===== src/rtl/bcd_scan_ctrl.sv =====
// Signed result to 3-digit BCD (sequential double-dabble) plus digit-scan mux for the 7-segment decoder.
// Optional build macro LEADING_ZERO_BLANK_EN blanks leading-zero digit slots.
module bcd_scan_ctrl #(
    parameter int WIDTH       = 10,
    parameter int REFRESH_DIV = 100000
) (
    input  logic             clk,
    input  logic             rst_n,
    input  logic             load,
    input  logic [WIDTH-1:0] value,
    input  logic             en_in,
    output logic             busy,
    output logic             done,
    output logic [1:0]       count,
    output logic [3:0]       num,
    output logic             sign,
    output logic             en
);

    localparam int CW = $clog2(WIDTH + 1);
    localparam int PW = $clog2(REFRESH_DIV);

    typedef enum logic [1:0] {IDLE, CONV, FIN} state_t;

    state_t           state, state_nxt;
    logic [11:0]      bcd, bcd_adj;
    logic [WIDTH-1:0] mag;
    logic [CW-1:0]    iter;
    logic             sign_pending;
    logic [3:0]       ones, tens, hund;
    logic             loaded;
    logic [PW-1:0]    presc;

    logic signed [WIDTH:0] val_ext;
    logic [WIDTH:0]        mag_abs;
    logic                  wrap, fin, loaded_nxt, en_nxt;
    logic [1:0]            count_nxt;
    logic [3:0]            src_ones, src_tens, src_hund, num_nxt;

    always_comb begin
        val_ext = {value[WIDTH-1], value};
        mag_abs = value[WIDTH-1] ? (-val_ext) : val_ext;
        for (int i = 0; i < 3; i++) begin
            bcd_adj[i*4 +: 4] = (bcd[i*4 +: 4] >= 4'd5) ? (bcd[i*4 +: 4] + 4'd3) : bcd[i*4 +: 4];
        end
    end

    always_comb begin
        state_nxt = state;
        case (state)
            IDLE:    if (load) state_nxt = CONV;
            CONV:    if (iter == CW'(1)) state_nxt = FIN;
            FIN:     state_nxt = IDLE;
            default: state_nxt = IDLE;
        endcase
    end

    always_ff @(posedge clk or negedge rst_n) begin
        if (!rst_n) state <= IDLE;
        else        state <= state_nxt;
    end

    // The magnitude's top bit is always 0 for legal widths; it seeds the BCD LSB so the full result enters the chain.
    always_ff @(posedge clk or negedge rst_n) begin
        if (!rst_n) begin
            bcd          <= '0;
            mag          <= '0;
            iter         <= '0;
            sign_pending <= 1'b0;
            ones         <= '0;
            tens         <= '0;
            hund         <= '0;
            sign         <= 1'b0;
            loaded       <= 1'b0;
            done         <= 1'b0;
        end else begin
            done <= (state == FIN);
            case (state)
                IDLE: if (load) begin
                    sign_pending <= value[WIDTH-1];
                    mag          <= mag_abs[WIDTH-1:0];
                    bcd          <= {11'd0, mag_abs[WIDTH]};
                    iter         <= CW'(WIDTH);
                end
                CONV: begin
                    {bcd, mag} <= {bcd_adj[10:0], mag, 1'b0};
                    iter       <= iter - CW'(1);
                end
                FIN: begin
                    ones   <= bcd[3:0];
                    tens   <= bcd[7:4];
                    hund   <= bcd[11:8];
                    sign   <= sign_pending;
                    loaded <= 1'b1;
                end
                default: ;
            endcase
        end
    end

    assign busy = (state == CONV);

    // Digits being committed this edge feed the mux directly so num and done appear together.
    always_comb begin
        wrap       = (presc == PW'(REFRESH_DIV - 1));
        count_nxt  = wrap ? count + 2'd1 : count;
        fin        = (state == FIN);
        src_ones   = fin ? bcd[3:0]   : ones;
        src_tens   = fin ? bcd[7:4]   : tens;
        src_hund   = fin ? bcd[11:8]  : hund;
        loaded_nxt = loaded | fin;
        case (count_nxt)
            2'd0:    num_nxt = src_ones;
            2'd1:    num_nxt = src_tens;
            2'd2:    num_nxt = src_hund;
            default: num_nxt = 4'd0;
        endcase
        en_nxt = en_in & loaded_nxt;
`ifdef LEADING_ZERO_BLANK_EN
        if ((count_nxt == 2'd2) && (src_hund == 4'd0))
            en_nxt = 1'b0;
        if ((count_nxt == 2'd1) && (src_hund == 4'd0) && (src_tens == 4'd0))
            en_nxt = 1'b0;
`endif
    end

    always_ff @(posedge clk or negedge rst_n) begin
        if (!rst_n) begin
            presc <= '0;
            count <= '0;
            num   <= '0;
            en    <= 1'b0;
        end else begin
            presc <= wrap ? '0 : presc + PW'(1);
            count <= count_nxt;
            num   <= num_nxt;
            en    <= en_nxt;
        end
    end

endmodule


===== config.mk =====
export PLATFORM = asap7
export DESIGN_NAME = bcd_scan_ctrl
export DESIGN_NICKNAME = d
export VERILOG_FILES = /design/src/rtl/bcd_scan_ctrl.sv
export SDC_FILE = /design/constraint.sdc
export NUM_CORES = 1
export LEC_CHECK = 0
export ABC_AREA = 0
export BUFFER_PORTS_ARGS = -buffer_cell BUFx4_ASAP7_75t_R
export CORE_MARGIN = 0.75
export CORE_UTILIZATION = 55
export CORNER = TC
export DETAILED_ROUTE_END_ITERATION = 8
export GPL_TIMING_DRIVEN = 0
export PLACE_DENSITY = 0.78
export SLEW_MARGIN = 20
export SYNTH_ARGS = -nofsm -noshare
export SYNTH_HDL_FRONTEND = slang
export SYNTH_SLANG_ARGS = --single-unit

===== constraint.sdc =====
# times in ps, capacitances in fF
create_clock -name clk -period 340 [get_ports clk]
set_clock_uncertainty 20 [all_clocks]
set_input_delay 102 -clock clk [delete_from_list [all_inputs] [get_ports clk]]
set_output_delay 102 -clock clk [all_outputs]
set_load 2 [all_outputs]

===== asap7_excerpts/config.mk =====
# Excerpt of asap7/config.mk
# A value set with ?= is a default, which the design's own settings replace.
export DONT_USE_CELLS          = *x1p*_ASAP7* *xp*_ASAP7*
export DONT_USE_CELLS          += SDF* ICG*
export IO_PLACER_H             ?= M4
export IO_PLACER_V             ?= M5
export MIN_ROUTING_LAYER       ?= M2
export MIN_CLK_ROUTING_LAYER   ?= M4
export MAX_ROUTING_LAYER       ?= M7

===== asap7_excerpts/tech.lef =====
# Excerpt of asap7/lef/asap7_tech_1x_201209.lef
LAYER M2
  TYPE ROUTING ;
  DIRECTION HORIZONTAL ;
  WIDTH 0.018 ;
  PITCH 0.045 0.036 ;
END M2
LAYER M3
  TYPE ROUTING ;
  DIRECTION VERTICAL ;
  PITCH 0.036 ;
  WIDTH 0.018 ;
END M3
LAYER M4
  TYPE ROUTING ;
  DIRECTION HORIZONTAL ;
  PITCH 0.048 ;
  WIDTH 0.024 ;
END M4
LAYER M5
  TYPE ROUTING ;
  DIRECTION VERTICAL ;
  PITCH 0.048 ;
  WIDTH 0.024 ;
END M5
LAYER M6
  TYPE ROUTING ;
  DIRECTION HORIZONTAL ;
  PITCH 0.064 ;
  WIDTH 0.032 ;
END M6
LAYER M7
  TYPE ROUTING ;
  DIRECTION VERTICAL ;
  PITCH 0.064 ;
  WIDTH 0.032 ;
  TYPE ROUTING ;
  DIRECTION VERTICAL ;
END M7
# Excerpt of asap7/lef/asap7sc7p5t_28_R_1x_220121a.lef
SITE asap7sc7p5t
  CLASS CORE ;
  SIZE 0.054 BY 0.270 ;
END asap7sc7p5t

===== asap7_excerpts/setRC.tcl =====
# Excerpt of asap7/setRC.tcl
# Resistance in kohm and capacitance in fF, per um of wire. Final timing uses extracted values instead.
set_layer_rc -layer M2 -resistance 4.62311E-02 -capacitance 1.84542E-01
set_layer_rc -layer M3 -resistance 3.63251E-02 -capacitance 1.53955E-01
set_layer_rc -layer M4 -resistance 2.03083E-02 -capacitance 1.89434E-01
set_layer_rc -layer M5 -resistance 1.93005E-02 -capacitance 1.71593E-01
set_layer_rc -layer M6 -resistance 1.18619E-02 -capacitance 1.76146E-01
set_layer_rc -layer M7 -resistance 1.25311E-02 -capacitance 1.47030E-01
set_wire_rc -signal -resistance 3.23151E-02 -capacitance 1.73323E-01
set_wire_rc -clock -resistance 5.13971E-02 -capacitance 1.44549E-01

===== asap7_excerpts/cells.lib =====
/* Parts of the Liberty data used for synthesis and timing (excerpt, values as in the source).
   Cells: for some kinds of gate, the type with the most total area after synthesis (run 1). It also
   covers part of the worst setup path after synthesis (run 1). Delay tables are given for some arcs
   of that path, cut to the rows and columns near its slews and loads. Of an arc's conditions, only
   those that set its delay on the path are kept. Further tables are examples, with their first few
   index points only. Units and nominal conditions, the same in each file, are given once. Other
   cells, attributes and tables are omitted. */
/* asap7/lib/NLDM/asap7sc7p5t_AO_RVT_TT_nldm_211120.lib.gz */
library (asap7sc7p5t_AO_RVT_TT_nldm_211120) {
  delay_model : table_lookup;
  capacitive_load_unit (1,ff);
  leakage_power_unit : "1pW";
  time_unit : "1ps";
  voltage_unit : "1V";
  input_threshold_pct_fall : 50;
  input_threshold_pct_rise : 50;
  nom_temperature : 25;
  nom_voltage : 0.7;
  output_threshold_pct_fall : 50;
  output_threshold_pct_rise : 50;
  slew_lower_threshold_pct_fall : 10;
  slew_lower_threshold_pct_rise : 10;
  slew_upper_threshold_pct_fall : 90;
  slew_upper_threshold_pct_rise : 90;
  operating_conditions (PVT_0P7V_25C) {
    process : 1;
    temperature : 25;
    voltage : 0.7;
  }
  cell (AO21x1_ASAP7_75t_R) {
    area : 0.08748;
    leakage_power () {
      value : 121.333;
    }
    pin (Y) {
      direction : output;
      function : "(A1 * A2) + (B)";
    }
    pin (A1) {
      direction : input;
      capacitance : 0.556025;
      rise_capacitance : 0.556025;
      fall_capacitance : 0.547479;
    }
    pin (A2) {
      direction : input;
      capacitance : 0.57002;
      rise_capacitance : 0.57002;
      fall_capacitance : 0.56961;
    }
    pin (B) {
      direction : input;
      capacitance : 0.570737;
      rise_capacitance : 0.56451;
      fall_capacitance : 0.570737;
    }
  }
}
/* asap7/lib/NLDM/asap7sc7p5t_OA_RVT_TT_nldm_211120.lib.gz */
library (asap7sc7p5t_OA_RVT_TT_nldm_211120) {
  cell (OAI21x1_ASAP7_75t_R) {
    area : 0.11664;
    leakage_power () {
      value : 140.085;
    }
    pin (Y) {
      direction : output;
      function : "(!A1 * !A2) + (!B)";
    }
    pin (A1) {
      direction : input;
      capacitance : 1.1124;
      rise_capacitance : 1.1124;
      fall_capacitance : 1.09705;
    }
    pin (A2) {
      direction : input;
      capacitance : 0.952497;
      rise_capacitance : 0.952497;
      fall_capacitance : 0.952422;
    }
    pin (B) {
      direction : input;
      capacitance : 1.25069;
      rise_capacitance : 1.24855;
      fall_capacitance : 1.25069;
    }
  }
}
/* asap7/lib/NLDM/asap7sc7p5t_SEQ_RVT_TT_nldm_220123.lib */
library (asap7sc7p5t_SEQ_RVT_TT_nldm_220123) {
  lu_table_template (delay_template_7x7) {
    variable_1 : input_net_transition;
    variable_2 : total_output_net_capacitance;
  }
  power_lut_template (passive_power_template_7x1) {
    variable_1 : input_transition_time;
  }
  cell (DFFASRHQNx1_ASAP7_75t_R) {
    area : 0.37908;
    leakage_power () {
      value : 288.555;
    }
    pin (QN) {
      direction : output;
      function : "IQN";
      timing () {
        related_pin : "CLK";
        timing_sense : non_unate;
        timing_type : rising_edge;
        cell_fall (delay_template_7x7) {
          index_1 ("5, 10, 20");
          index_2 ("2.88, 5.76, 11.52");
          values ( \
            "67.2161, 80.6453, 102.26", \
            "68.9454, 82.3745, 103.994", \
            "72.3062, 85.7377, 107.359" \
          );
        }
      }
    }
    pin (CLK) {
      direction : input;
      capacitance : 0.462899;
      rise_capacitance : 0.462899;
      fall_capacitance : 0.461096;
      internal_power () {
        when : "(!D * !RESETN * !SETN * !QN)";
        rise_power (passive_power_template_7x1) {
          index_1 ("5, 10, 20");
          values ( \
            "0.267014, 0.264108, 0.259228" \
          );
        }
      }
    }
    pin (D) {
      direction : input;
      capacitance : 0.561679;
      rise_capacitance : 0.561679;
      fall_capacitance : 0.558755;
    }
    pin (RESETN) {
      direction : input;
      capacitance : 0.73979;
      rise_capacitance : 0.73979;
      fall_capacitance : 0.737324;
    }
    pin (SETN) {
      direction : input;
      capacitance : 1.07945;
      rise_capacitance : 1.07724;
      fall_capacitance : 1.07945;
    }
    ff (IQN,IQNN) {
      clear : "!SETN";
      clocked_on : "CLK";
      next_state : "!D";
      preset : "!RESETN";
    }
  }
}
/* asap7/lib/NLDM/asap7sc7p5t_SIMPLE_RVT_TT_nldm_211120.lib.gz */
library (asap7sc7p5t_SIMPLE_RVT_TT_nldm_211120) {
  lu_table_template (delay_template_7x7_x1) {
    variable_1 : input_net_transition;
    variable_2 : total_output_net_capacitance;
  }
  cell (AND2x2_ASAP7_75t_R) {
    area : 0.08748;
    pin (Y) {
      direction : output;
      function : "(A * B)";
      timing () {
        related_pin : "B";
        timing_sense : positive_unate;
        timing_type : combinational;
        cell_rise (delay_template_7x7_x1) {
          index_1 ("5, 10, 20");
          index_2 ("1.44, 2.88");
          values ( \
            "19.3874, 22.9997", \
            "21.042, 24.6474", \
            "24.0901, 27.6689" \
          );
        }
      }
    }
    pin (A) {
      direction : input;
      capacitance : 0.483326;
      rise_capacitance : 0.483326;
      fall_capacitance : 0.470103;
    }
    pin (B) {
      direction : input;
      capacitance : 0.526322;
      rise_capacitance : 0.526025;
      fall_capacitance : 0.526322;
    }
  }
  cell (AND3x1_ASAP7_75t_R) {
    area : 0.08748;
    leakage_power () {
      value : 100.76;
    }
    pin (Y) {
      direction : output;
      function : "(A * B * C)";
    }
    pin (A) {
      direction : input;
      capacitance : 0.589755;
      rise_capacitance : 0.589102;
      fall_capacitance : 0.589755;
    }
    pin (B) {
      direction : input;
      capacitance : 0.553015;
      rise_capacitance : 0.553015;
      fall_capacitance : 0.541101;
    }
    pin (C) {
      direction : input;
      capacitance : 0.55229;
      rise_capacitance : 0.55229;
      fall_capacitance : 0.539277;
    }
  }
  cell (OR3x1_ASAP7_75t_R) {
    area : 0.08748;
    pin (Y) {
      direction : output;
      function : "(A) + (B) + (C)";
      timing () {
        related_pin : "C";
        timing_sense : positive_unate;
        timing_type : combinational;
        cell_fall (delay_template_7x7_x1) {
          index_1 ("20, 40");
          index_2 ("1.44, 2.88, 5.76");
          values ( \
            "34.7543, 40.6799, 50.9759", \
            "38.4776, 44.4442, 54.7112" \
          );
        }
      }
    }
    pin (A) {
      direction : input;
      capacitance : 0.591509;
      rise_capacitance : 0.591509;
      fall_capacitance : 0.589412;
    }
    pin (B) {
      direction : input;
      capacitance : 0.553062;
      rise_capacitance : 0.541743;
      fall_capacitance : 0.553062;
    }
    pin (C) {
      direction : input;
      capacitance : 0.553348;
      rise_capacitance : 0.540973;
      fall_capacitance : 0.553348;
    }
  }
  cell (OR5x1_ASAP7_75t_R) {
    area : 0.11664;
    pin (Y) {
      direction : output;
      function : "(A) + (B) + (C) + (D) + (E)";
      timing () {
        related_pin : "E";
        timing_sense : positive_unate;
        timing_type : combinational;
        cell_fall (delay_template_7x7_x1) {
          index_1 ("20, 40, 80");
          index_2 ("0.72, 1.44, 2.88, 5.76, 11.52");
          values ( \
            "48.4148, 52.9409, 60.2208, 72.0801, 92.6114", \
            "51.6454, 56.1852, 63.4548, 75.3126, 95.836", \
            "56.4926, 61.1164, 68.4875, 80.4544, 101.062" \
          );
        }
      }
    }
    pin (A) {
      direction : input;
      capacitance : 0.516661;
      rise_capacitance : 0.516661;
      fall_capacitance : 0.515297;
    }
    pin (B) {
      direction : input;
      capacitance : 0.469667;
      rise_capacitance : 0.458156;
      fall_capacitance : 0.469667;
    }
    pin (C) {
      direction : input;
      capacitance : 0.468006;
      rise_capacitance : 0.456165;
      fall_capacitance : 0.468006;
    }
    pin (D) {
      direction : input;
      capacitance : 0.468636;
      rise_capacitance : 0.457041;
      fall_capacitance : 0.468636;
    }
    pin (E) {
      direction : input;
      capacitance : 0.505944;
      rise_capacitance : 0.493509;
      fall_capacitance : 0.505944;
    }
  }
  cell (XNOR2x2_ASAP7_75t_R) {
    area : 0.16038;
    leakage_power () {
      value : 236.537;
    }
    pin (Y) {
      direction : output;
      function : "(A * B) + (!A * !B)";
    }
    pin (A) {
      direction : input;
      capacitance : 0.972655;
      rise_capacitance : 0.968393;
      fall_capacitance : 0.972655;
    }
    pin (B) {
      direction : input;
      capacitance : 0.940348;
      rise_capacitance : 0.940348;
      fall_capacitance : 0.83577;
    }
  }
  cell (XOR2x2_ASAP7_75t_R) {
    area : 0.16038;
    pin (Y) {
      direction : output;
      function : "(A * !B) + (!A * B)";
      timing () {
        related_pin : "B";
        timing_sense : negative_unate;
        timing_type : combinational;
        when : "A";
        cell_rise (delay_template_7x7_x1) {
          index_1 ("10, 20, 40");
          index_2 ("1.44, 2.88");
          values ( \
            "34.2749, 38.0655", \
            "37.7394, 41.5295", \
            "43.6157, 47.4716" \
          );
        }
      }
    }
    pin (A) {
      direction : input;
      capacitance : 0.920837;
      rise_capacitance : 0.839147;
      fall_capacitance : 0.920837;
    }
    pin (B) {
      direction : input;
      capacitance : 0.972031;
      rise_capacitance : 0.972031;
      fall_capacitance : 0.964337;
    }
  }
}

==> Word-level counts from Yosys, hierarchy flattened <==
Cells that the tools add are included.
{ "word_totals": {"wordCells": 60, "register_bits": 68, "input_bits": 14, "output_inout_bits": 10} }
{ "classes": {"n_addsub": 7, "reduce_logical": 6, "bitwise_logic": 2, "eq_ne": 8, "n_mux": 19, "n_lt_le_gt_ge": 3} }
{ "ops": {"columns": ["cell", "count"], "rows": [
  ["4-bit 2-to-1 mux", 6],
  ["12-bit case mux with 2 select lines", 1],
  ["10-bit case mux with 2 select lines", 1],
  ["17-bit by 1-bit adder with 17-bit output (second input constant)", 1],
  ["17-bit == test (second input constant)", 1],
  ["17-bit 2-to-1 mux", 1],
  ["4-bit by 3-bit greater-or-equal comparator with 1-bit output (second input constant)", 3],
  ["12-bit 2-to-1 mux", 1],
  ["4-bit case mux with 3 select lines", 1],
  ["11-bit 2-to-1 mux", 1],
  ["10-bit negator with 11-bit output", 1],
  ["10-bit 2-to-1 mux", 1],
  ["4-bit by 2-bit adder with 4-bit output (second input constant)", 2],
  ["4-bit case mux with 2 select lines", 1],
  ["2-bit 2-to-1 mux", 3],
  ["2-bit AND reduction", 3],
  ["2-bit by 1-bit == test with 1-bit output (second input constant)", 2],
  ["2-bit == test (second input constant)", 2],
  ["4-bit by 1-bit == test with 1-bit output (second input constant)", 1],
  ["2-bit zero test", 2],
  ["2-bit case mux with 2 select lines", 1],
  ["4-bit by 1-bit subtractor with 4-bit output (second input constant)", 1],
  ["3-bit by 2-bit adder with 3-bit output (second input constant)", 1],
  ["3-bit 2-to-1 mux", 1],
  ["other kinds (6)", 6]
]} }

==> Longest topological paths before layout <==
Gate-level depths: netlist (run 1).
{ "depth": {"word_depth": 4, "depth_mapped": 8, "ltp_nobuf": 7} }

==> Least setup slack after synthesis (run 1) <==
Ideal clock, no wire load.
{ "synth_timing": {"path_type": "flip-flop to flip-flop", "start": "register presc[0]", "end": "register presc[15]", "setup_slack_ps": -57.2, "period_less_slack_ps": 397.2, "stages_incl_launch_ff": 7, "t_arrival_ps": 358.5, "required_time_ps": 301.2, "n_path_buf": 0, "setup_ps": 18.8, "path_cell_list": "DFFASRHQNx1 OR5x1 OR5x1 OR5x1 OR3x1 XOR2x2 AND2x2"} }
{ "synth_between": {"elab_chain_len": 2, "elab_cells_between_ends": 3, "cone_classes": "add/sub (1); eq/ne (1); mux (1)"} }
{ "synth_lines": {"columns": ["item", "line", "source"], "rows": [
  ["start: declaration", "32", "logic [PW-1:0] presc;"],
  ["start signal: assignment", "134", "presc <= wrap ? '0 : presc + PW'(1);"],
  ["17-bit by 1-bit adder with 17-bit output or 17-bit == test (tied branches)", "134, 105", null],
  ["17-bit 2-to-1 mux (*)", "134", null]
]} }
Mark *: on every way between the ends. The rest lies on a longest branch, timed or not.
A chain may end at the register's enable or synchronous reset.

==> Final worst setup path (run 1) <==
{ "layout_timing": {"start": "register presc[3]", "end": "register presc[15]"} }
The elaborated chain is that of the path after synthesis.

==> The excerpt's cells in the synthesized netlist (run 1) <==
{ "synth_cells_by_type": {"columns": ["cell", "count", "total_area_um2"], "rows": [
  ["DFFASRHQNx1", 68, 25.777],
  ["AND3x1", 30, 2.624],
  ["AO21x1", 26, 2.274],
  ["XNOR2x2", 13, 2.085],
  ["OAI21x1", 15, 1.750],
  ["XOR2x2", 10, 1.604],
  ["OR3x1", 18, 1.575],
  ["AND2x2", 16, 1.400],
  ["OR5x1", 7, 0.816],
  ["other types (18)", 140, 12.058],
  ["total", 343, 51.963]
]} }

==> Slew, load and delay along the worst setup path after synthesis (run 1) <==
Ideal clock, no wire load.
{ "synth_path_start": {"path_type": "flip-flop to flip-flop", "launch_clk_at_ps": 0.0} }
{ "synth_path_arcs": {"columns": ["cell", "pins", "edges", "input_slew_ps", "output_load_fF", "cell_delay_ps", "out_arrival_ps"], "rows": [
  ["DFFASRHQNx1", "CLK to QN", "rise to fall", 0.0, 3.53, 68.5, 68.5],
  ["OR5x1", "E to Y", "fall to fall", 42.3, 3.35, 65.7, 134.2],
  ["OR5x1", "E to Y", "fall to fall", 34.6, 3.45, 64.9, 199.2],
  ["OR5x1", "E to Y", "fall to fall", 35.3, 2.47, 60.6, 259.8],
  ["OR3x1", "C to Y", "fall to fall", 28.9, 2.97, 42.7, 302.4],
  ["XOR2x2", "B to Y", "fall to rise", 27.0, 0.53, 37.4, 339.8],
  ["AND2x2", "B to Y", "rise to rise", 9.4, 0.56, 18.6, 358.5]
]} }
{ "synth_path_end": {"t_arrival_ps": 358.5, "required_time_ps": 301.2, "setup_slack_ps": -57.2} }

==> metrics.yaml, run 1 <==
placed_design:
  portBuffers: 22
  pre_cts_ws_ps: -62.1
  dp.cells: 502
  postPlaceCellArea_um2: 59.3
  gp_congestion: 0.547
  dp_hpwl_um: 633
synthesis:
  synth-main-ff-cell: "DFFASRHQNx1"
  synth_xor_area_share_pct: 7.10
  ys_top_cells_by_area: "DFFASRHQNx1 50%, AND3x1 5.1%, AO21x1 4.4%"
  synth_top_cell_by_area: "DFFASRHQNx1"
  syn_avg_cell_area_um2: 0.151
  synth_commonest_cells: "68 x DFFASRHQNx1, 37 x INVx1, 30 x AND3x1, 26 x AO21x1, 19 x BUFx2"
  ys_seq_elements: 68
  yosysMostFrequentCell: "DFFASRHQNx1"
  syn-cell-area_um2: 52.0
  synth_cells: 343
  yosys.cell_types.count: 27
  synth_warnings: 1
  yosysSeqAreaShare_pct: 49.6
  synth_comb_area_leader: "simple AND/OR/NAND/NOR gates"
  synth.top_cell.area_share_pct: 49.6
  synthAdderAreaFrac_pct: 0
  synthArstFlopShare_pct: 100
  synth_compound_area_share_pct: 17.4
  synth-simple-area-share_pct: 20.0
critical_path:
  crit_family: "simple AND/OR/NAND/NOR gates"
  rrSetupSlack_ps: -9
  crit_path_frequent_cell: "OR5x1"
  slowest_delay_ps: 66
  reg2reg_depth: 6
  reg2reg_from: "presc[3]"
  crit_path_end_kind: "flop"
  path_max_fanout: 4
  cp.buffers_inverters: 0
  path_cells: "OR5x1 > OR5x1 > OR5x1 > OR3x1 > XOR2x2 > AND2x2"
  slowest_stage: "DFFASRHQNx1"
  timing_worst_setup_path_type: "flop to flop"
  required_ps: 367
  crit_arrival_ps: 376
  reg2reg_to: "presc[15]"
  start_kind: "flop"
pwr:
  p_per_area_nw_per_um2: 13800
  finalPower_mw: 0.871
  ir_drop_v: 0.00444
  p_leak_nw: 48.0
drt:
  routedLengthm2_um: 335
  drt_iter0_markers: 109
  first_pass_iters: 4
  wl_m4_um: 79
  vias_per_cell: 6.88
  drt-total-wl_um: 935
  num_vias: 3716
  drc_errors: 0
  m3_wirelength_um: 496
  avgRoutedWirePerCell_um: 1.73
  drtAntennaViolNets: 0
cts:
  clock-sinks: 68
  htreeDepth: 3
  root_buffer: "BUFx2"
  clk_latency_ps: 65
  cts_tree: "built"
  numCtsBuffers: 9
  clkTransAtPathRegs_ps: 33
  clk_path_buf_depth: 2
global_route:
  overflow: 0
  grt_first_pass_wirelength_mm: 1.57
  grt_pass1_vias: 3369
  grt_max_degree: 69
  grt_usage_pct: 9.71
status:
  outcome: "finished, violations left"
  violations: "negative setup slack"
floorplan:
  die_w_um: 11.2
  dieArea_um2: 126
  start_util_pct: 56.9
  io_pins: 24
  rows: 35
  die_height_um: 11.2
  core_area_um2: 91.3
layout:
  final_area_um2: 63.3
  nNetsFinal: 479
  multiInputGateArea_um2: 23.3
  utilization_pct: 69.3
  area_growth_pct: 21.7
  fillers: 461
  final_layout_size_suffix_gt1_share_pct: 30.4
  seq_area_um2: 25.8
  antennaDiodeCount: 0
  final_cell_count_no_fill: 540
timing:
  fin_crit_sh_pct: 103
  final-max-slew-violation-count: 0
  finalHoldViolations: 0
  setup_ws_ps: -9.04
  setup_viol: 6
  rsz0062_at_grt: "yes"
  max_freq_mhz: 2860
  relSlewSlack_pct: 47.8
  period_needed_ps: 349
  tightest_slew_ps: 167
min_path:
  hold_path_class: "flop to flop"
  hold_depth: 1
  worstHoldStart: "loaded"
  worstHoldEndpoint: "loaded"
flow_run:
  maxCapViolCount: 0
-- worst max path at each step --
stage,from,endpoint,slack [ps],cells after the start
final,presc[3],presc[15],-9,6
after global placement,presc[0],presc[15],-57,6
after floorplan,presc[0],presc[15],-42,6
after CTS,presc[4],presc[15],-17,6
after global routing,presc[2],num[2],-20,6
after detailed placement,presc[0],presc[15],-62,6
-- power by group --
| part | internal [mW] | total [mW] | switching (mW) |
|---|---|---|---|
| clock network | 0.0759 | 0.162 | 0.0856 |
| logic | 0.184 | 0.375 | 0.191 |
| registers | 0.286 | 0.334 | 0.0483 |
| total | 0.546 | 0.871 | 0.325 |
-- layer usage --
| layer | global-route usage [%] | share of wire (%) | up-vias |
|---|---|---|---|
| M1 | - | - | 1366 |
| M2 | 22.5 | 36 | 2102 |
| M3 | 19.8 | 53 | 219 |
| M4 | 1.97 | 8.4 | 29 |
| M5 | 3.36 | 2.5 | 0 |
| M6 | 0 | 0 | 0 |
| M7 | 0 | 0 | - |
-- cells in the final DEF, fill, tap and decap left out, types with 15 or more instances in the layout --
| master | count |
|---|---|
| DFFASRHQNx1 | 68 |
| TIEHIx1 | 68 |
| INVx1 | 35 |
| AND3x1 | 30 |
| AO21x1 | 26 |
| BUFx2 | 24 |
| BUFx3 | 22 |
| BUFx4 | 21 |
| OR3x1 | 18 |
| AND2x2 | 16 |
| NAND2x1 | 16 |
| OAI21x1 | 15 |
-- final cells by class --
cell class / instances / share of cell area, %
tie: 68 / 4.70
inverter: 37 / 2.70
multi-input combinational: 219 / 36.8
sequential: 68 / 40.7
clock buffer: 14 / 2.35
timing repair buffer: 44 / 6.66
tap: 70 / 3.23
buffer: 18 / 2.54
clock inverter: 2 / 0.254
-- cells by family (layout without fill, tap and decap cells) --
| logic type | count (synthesis) | count (layout) |
|---|---|---|
| AOI/OAI and AO/OA | 82 | 82 |
| xor gates and xnor gates | 23 | 23 |
| buffers and inverters | 56 | 115 |
| DFF | 68 | 68 |
| other | 1 | 68 |
| and+or+nand+nor | 113 | 114 |
-- registers in the layout (all words and copies together) (netlist names), 4 cells and up --
register / cells
iter: 4
tens: 4
bcd: 12
presc: 17
hund: 4
num: 4
mag: 10
ones: 4
-- timing repair --
| item | 4_1_cts | 5_1_grt |
|---|---|---|
| hold buffers | 0 | 0 |
| endpoints found under the hold margin | 0 | 0 |
| cloned | 1 | 0 |
| resized for setup | 16 | 1 |
| pin swaps | 6 | 9 |
| setup buffers | 11 | 11 |
| setup endpoints to repair | 12 | 9 |
-- through the flow --
step                      hold WS [ps]  TNS, ps
final                             31.6    -35.4
after global placement            33.2     -309
after detailed placement          33.2     -358
after floorplan                   31.2     -116
after CTS                         32.2    -52.1
after global routing              34.6     -101
No activity file was read; power rests on OpenSTA's default activity.
==> run 2: changes to the inputs <==
BUFFER_PORTS_ARGS = unset   (was -buffer_cell BUFx4_ASAP7_75t_R)
DONT_BUFFER_PORTS = 1   (was unset)
PLACE_DENSITY = 0.76   (was 0.78)
SKIP_LAST_GASP = 1   (was unset)
==> run 2 against run 1 <==
Effect of this change: fmax hardly changed; die area stayed put; core utilization is 3.3 points lower; largest cell class unchanged; the run still ends with negative setup slack unresolved.
==> metrics.yaml, run 2 (synthesis results as in run 1) <==
global_route:
  grt_usage_pct: 9.31  # -0.41 points
  grt_first_pass_wirelength_mm: 1.52  # -3.4%
  grt_pass1_vias: 3270  # -2.9%
  overflow: 0  # unchanged
  grt_max_degree: 69  # unchanged
drt:
  drtAntennaViolNets: 0  # unchanged
  drc_errors: 0  # unchanged
  first_pass_iters: 3  # -1
  drt-total-wl_um: 899  # -3.9%
  avgRoutedWirePerCell_um: 1.76  # +1.8%
  vias_per_cell: 6.93  # +0.75%
  drt_iter0_markers: 95  # -13%
  num_vias: 3536  # -4.8%
layout:
  final_layout_size_suffix_gt1_share_pct: 25.7  # -4.7 points
  antennaDiodeCount: 0  # unchanged
  top_register: "presc"
  utilization_pct: 66.0  # -3.3 points
  area_growth_pct: 15.9
  final_cell_mix: "68 x DFFASRHQNx1, 68 x TIEHIx1, 35 x INVx1, 30 x AND3x1, 26 x AO21x1"
  largest_reg_flops: 17  # unchanged
  final_area_um2: 60.2  # -4.8%
  nNetsFinal: 449  # -6.3%
  reg.largest.list: "presc x17, bcd x12, mag x10"
timing:
  finalHoldViolations: 0  # unchanged
  fin_crit_sh_pct: 103  # about the same
  setup_viol: 7  # +1
  tightest_slew_ps: 94.5  # -72.5 ps
  period_needed_ps: 349  # +0.0640 ps
  fin_setup_tns_ps: -47.8  # -12.4 ps
  relSlewSlack_pct: 70.5  # +23 points
  rsz0062_at_grt: "yes"
  setup_ws_ps: -9.11  # -0.0640 ps
  whs_ps: 17.0  # -14.6 ps
  final-max-slew-violation-count: 0  # unchanged
  max_freq_mhz: 2860  # about the same
flow_run:
  maxCapViolCount: 0  # unchanged
cts:
  numCtsBuffers: 9  # unchanged
  htreeDepth: 3  # unchanged
  clk_latency_ps: 65  # about the same
  root_buffer: "BUFx2"
  cts_tree: "built"
  clock-sinks: 68  # unchanged
  clkTransAtPathRegs_ps: 35  # +2 ps
  clk_path_buf_depth: 2  # unchanged
floorplan:
  die_height_um: 11.2  # unchanged
  dieArea_um2: 126  # unchanged
  die_w_um: 11.2  # unchanged
  io_pins: 24  # unchanged
  rows: 35  # unchanged
  core_area_um2: 91.3  # unchanged
  start_util_pct: 56.9  # unchanged
placed_design:
  gp_congestion: 0.556  # +1.5%
  portBuffers: 0  # -100%
  postPlaceCellArea_um2: 57.0  # -3.8%
  dp_hpwl_um: 612  # -3.3%
critical_path:
  cp.buffers_inverters: 0  # unchanged
  slowest_stage: "DFFASRHQNx1"
  required_ps: 381  # +15 ps
  slowest_delay_ps: 67  # about the same
  crit_family: "simple AND/OR/NAND/NOR gates"
  crit_path_end_kind: "flop"
  timing_worst_setup_path_type: "flop to flop"
  crit_path_frequent_cell: "OR5x1"
  path_cells: "OR5x1 > OR5x1 > OR3x2 > AND3x1 > OR4x1 > OR3x1"
  crit_arrival_ps: 390  # +15 ps
  rrSetupSlack_ps: -9  # about the same
  path_max_fanout: 5  # +1
  start_kind: "flop"
pwr:
  p_comb_share_pct: 40.9  # -2.2 points
  power_frac_seq_pct: 39.9  # +1.6 points
  clockPowerShare_pct: 19.2  # +0.7 points
  p_per_area_nw_per_um2: 13800  # +0.58%
  netSwitchingFraction_pct: 37.5  # +0.17 points
  p_int_mw: 0.522  # -4.5%
  ir_drop_v: 0.00446  # +0.37%
  finalPower_mw: 0.834  # -4.2%
  p_switching_mw: 0.313  # -3.8%
  p_leak_nw: 42.9  # -11%
status:
  outcome: "finished, violations left"
  violations: "negative setup slack"
min_path:
  hold_path_class: "primary input to flop"
## run 2: changes by cell type in the layout (fill, tap and decap cells not counted)
cell / previous run / this run
BUFx6f: 5 / 3
INVx2: 0 / 1
BUFx4: 21 / 0
BUFx3: 22 / 13
BUFx2: 24 / 25
BUFx8: 2 / 3
INVx5: 1 / 0
## run 2: worst register-to-register path: cells and delay by family, from the launching register on
family / cells / stage delay [ps]
DFF: 1 / 67
and+or+nand+nor: 6 / 260
## run 2: per-stage QoR
stage / cells / setup slack [ps]
after floorplan: 410 / -42.1
after global placement: 480 / -56.8
after detailed placement: 480 / -60.2
after CTS: 508 / -13.9
after global routing: 510 / -18.4
final: 510 / -9.11
## run 2: layout make-up
class                   instances  area (um^2)
plain buffers                  19         1.62
well taps                      70         2.04
flip-flops and latches         68         25.8
inverters                      37         1.66
multi-input cells             219         23.3
repair buffers                 13         1.22
clock buffers                  14         1.49
fillers                       478         31.1
clock inverters                 2        0.160
tie cells                      68         2.97
## run 2: path summary, 6_finish.rpt
kind                               start        to  depth (start not counted)
worst max-delay path            presc[1]    num[3]                          6
worst min-delay path               en_in        en                          1
worst max register to register  presc[1]    num[3]                          6
worst min register to register    mag[9]    bcd[0]                          1
max in group asynchronous          rst_n    mag[9]                          1
min in group asynchronous          rst_n  count[0]                          1
## run 2: power by group through the flow
stage,registers (mW),logic (mW),clock network [mW]
floorplan,0.333,0.292,0
global placement,0.339,0.318,0
detailed placement,0.340,0.322,0
CTS,0.333,0.336,0.162
global route,0.338,0.356,0.170
finish,0.333,0.341,0.160
## run 2: repair_timing
action,CTS,global route
endpoints found under the hold margin,68,0
setup endpoints to repair,11,8
gates cloned,1,0
setup buffers,10,2
hold buffers,1,0
pin swaps,9,9
## run 2: routing by layer
metal  share of wire (%)  wire length [um]  up-vias  track usage [%]
M7                     0                 0        -                0
M6                     0                 0        0                0
M5                   2.2                20        0             2.79
M4                   8.5                76       29             2.13
M3                    52               469      195             19.1
M2                    37               333     2006             21.5
M1                     -                 -     1306                -
==> run 3: changes to the inputs <==
CORE_UTILIZATION = 50   (was 55)
PLACE_DENSITY = 0.7   (was 0.76)
==> run 3 against run 2 <==
Effect of this change: the run still ends with negative setup slack unresolved; critical path depth unchanged; hold slack worse by 2.1 ps; power down 0.13%; sequential share of layout area down 0.19 points; first-iteration DRC count down 11%; register-to-register slack worse by 4 ps; count of clock-buffer cells in the layout down 1; cell area up 0.44%; combinational power about the same; setup slack worse by 4.0 ps; sequential power about the same; non-clock buffer count up 2; largest power group unchanged.
==> metrics.yaml, run 3 (synthesis results as in run 1) <==
layout:
  final_cell_mix: "68 x DFFASRHQNx1, 68 x TIEHIx1, 35 x INVx1, 30 x AND3x1, 26 x AO21x1"
  nNetsFinal: 451  # +0.45%
  area_growth_pct: 16.4
  multiInputGateArea_um2: 23.3  # unchanged
  final_cell_count_no_fill: 515  # +0.98%
  top_register: "presc"
  fillers: 536  # +12%
  largest_reg_flops: 17  # unchanged
  seq_area_um2: 25.8  # unchanged
  final_layout_size_suffix_gt1_share_pct: 25.9  # +0.17 points
  reg.largest.list: "presc x17, bcd x12, mag x10"
  antennaDiodeCount: 0  # unchanged
  utilization_pct: 59.7  # -6.3 points
  final_area_um2: 60.5  # +0.44%
placed_design:
  portBuffers: 0  # unchanged
  gp_congestion: 0.548  # -1.3%
  dp_hpwl_um: 611  # -0.26%
  dp.cells: 484  # +0.83%
  postPlaceCellArea_um2: 57.1  # +0.20%
  pre_cts_ws_ps: -57.9  # +2.30 ps
cts:
  htreeDepth: 3  # unchanged
  clk_latency_ps: 64  # about the same
  root_buffer: "BUFx2"
  cts_tree: "built"
  clk_path_buf_depth: 2  # unchanged
  clock-sinks: 68  # unchanged
  clkTransAtPathRegs_ps: 34  # about the same
  numCtsBuffers: 9  # unchanged
pwr:
  ir_drop_v: 0.00596  # +34%
  finalPower_mw: 0.833  # -0.13%
  p_per_area_nw_per_um2: 13800  # -0.57%
  p_leak_nw: 43.3  # +0.91%
critical_path:
  crit_arrival_ps: 392  # about the same
  crit_family: "simple AND/OR/NAND/NOR gates"
  start_kind: "flop"
  reg2reg_from: "presc[4]"
  path_cells: "OR5x1 > OR5x1 > OR3x2 > AND3x1 > OR4x1 > OR3x1"
  slowest_stage: "DFFASRHQNx1"
  crit_path_end_kind: "flop"
  timing_worst_setup_path_type: "flop to flop"
  crit_path_frequent_cell: "OR5x1"
  slowest_delay_ps: 67  # about the same
  cp.buffers_inverters: 0  # unchanged
  reg2reg_to: "num[3]"
  rrSetupSlack_ps: -13  # -4 ps
  path_max_fanout: 5  # unchanged
  reg2reg_depth: 6  # unchanged
  required_ps: 379  # -3 ps
drt:
  routed.top_layer: "M5"
  num_vias: 3441  # -2.7%
  vias_per_cell: 6.68  # -3.6%
  wl_m4_um: 72  # -5.3%
  drc_errors: 0  # unchanged
  avgRoutedWirePerCell_um: 1.74  # -1.4%
  drtAntennaViolNets: 0  # unchanged
  m3_wirelength_um: 451  # -3.8%
  drt_iter0_markers: 85  # -11%
  first_pass_iters: 4  # +1
  drt-total-wl_um: 895  # -0.44%
  routedLengthm2_um: 332  # -0.30%
timing:
  tightest_slew_ps: 86.3  # -8.22 ps
  finalHoldViolations: 0  # unchanged
  final-max-slew-violation-count: 0  # unchanged
  setup_viol: 6  # -1
  max_freq_mhz: 2830  # -1.1%
  rsz0062_at_grt: "yes"
  period_needed_ps: 353  # +4.02 ps
  fin_setup_tns_ps: -53.6  # -5.79 ps
  relSlewSlack_pct: 73.0  # +2.6 points
  fin_crit_sh_pct: 104  # +1.2 points
  whs_ps: 14.9  # -2.06 ps
  setup_ws_ps: -13.1  # -4.02 ps
global_route:
  overflow: 0  # unchanged
  grt_max_degree: 69  # unchanged
  grt_pass1_vias: 3292  # +0.67%
  grt_usage_pct: 8.65  # -0.66 points
  grt_first_pass_wirelength_mm: 1.52  # about the same
floorplan:
  die_height_um: 11.7  # +4.2%
  dieArea_um2: 137  # +8.6%
  core_area_um2: 101  # +11%
  start_util_pct: 51.2  # -5.7 points
  die_w_um: 11.7  # +4.2%
  rows: 37  # +5.7%
  io_pins: 24  # unchanged
min_path:
  worstHoldStart: "en_in"
  worstHoldEndpoint: "en"
  hold_depth: 1  # unchanged
  hold_path_class: "primary input to flop"
status:
  violations: "negative setup slack"
  outcome: "finished, violations left"
flow_run:
  maxCapViolCount: 0  # unchanged
-- run 3: cell count changes in the layout (fill, tap and decap cells not counted) --
cell	delta
BUFx8	-1
BUFx10	+1
BUFx3	+3
BUFx2	-2
-- run 3: how the worst max path moves through the flow --
stage	slack (ps)	cells past startpoint	from	endpoint
2_1_floorplan	-42	6	presc[0]	presc[15]
3_3_place_gp	-56	6	presc[0]	presc[15]
3_5_place_dp	-58	6	presc[0]	presc[15]
4_1_cts	-14	6	presc[4]	presc[15]
5_1_grt	-19	6	presc[4]	num[3]
6_report	-13	6	presc[4]	num[3]
-- run 3: layer usage --
metal	vias to the layer above	track usage, %
M4	29	2.24
M6	0	0
M5	0	3.78
M1	1309	-
M3	181	16.9
M7	-	0
M2	1922	19.8
-- run 3: what timing repair did --
item                                   CTS  global route
hold buffers                             1             0
pin swaps                                7             4
endpoints found under the hold margin   68             0
setup buffers                            8             7
cloned                                   1             0
setup endpoints to repair               12             9
-- run 3: cell type report --
| cell class | count | share of cell area [%] |
|---|---|---|
| sequential | 68 | 42.6 |
| multi-input combinational | 219 | 38.5 |
| tie | 68 | 4.92 |
| tap | 74 | 3.57 |
| inverter | 37 | 2.75 |
| buffer | 19 | 2.70 |
| clock buffer | 13 | 2.39 |
| timing repair buffer | 15 | 2.31 |
| clock inverter | 2 | 0.265 |
-- run 3: power by group --
| group | switching [mW] | internal [mW] | total, mW | leakage [nW] |
|---|---|---|---|---|
| clock | 0.0824 | 0.0756 | 0.158 | 1.95 |
| sequential | 0.0479 | 0.286 | 0.334 | 11.2 |
| combinational | 0.180 | 0.162 | 0.341 | 30.2 |
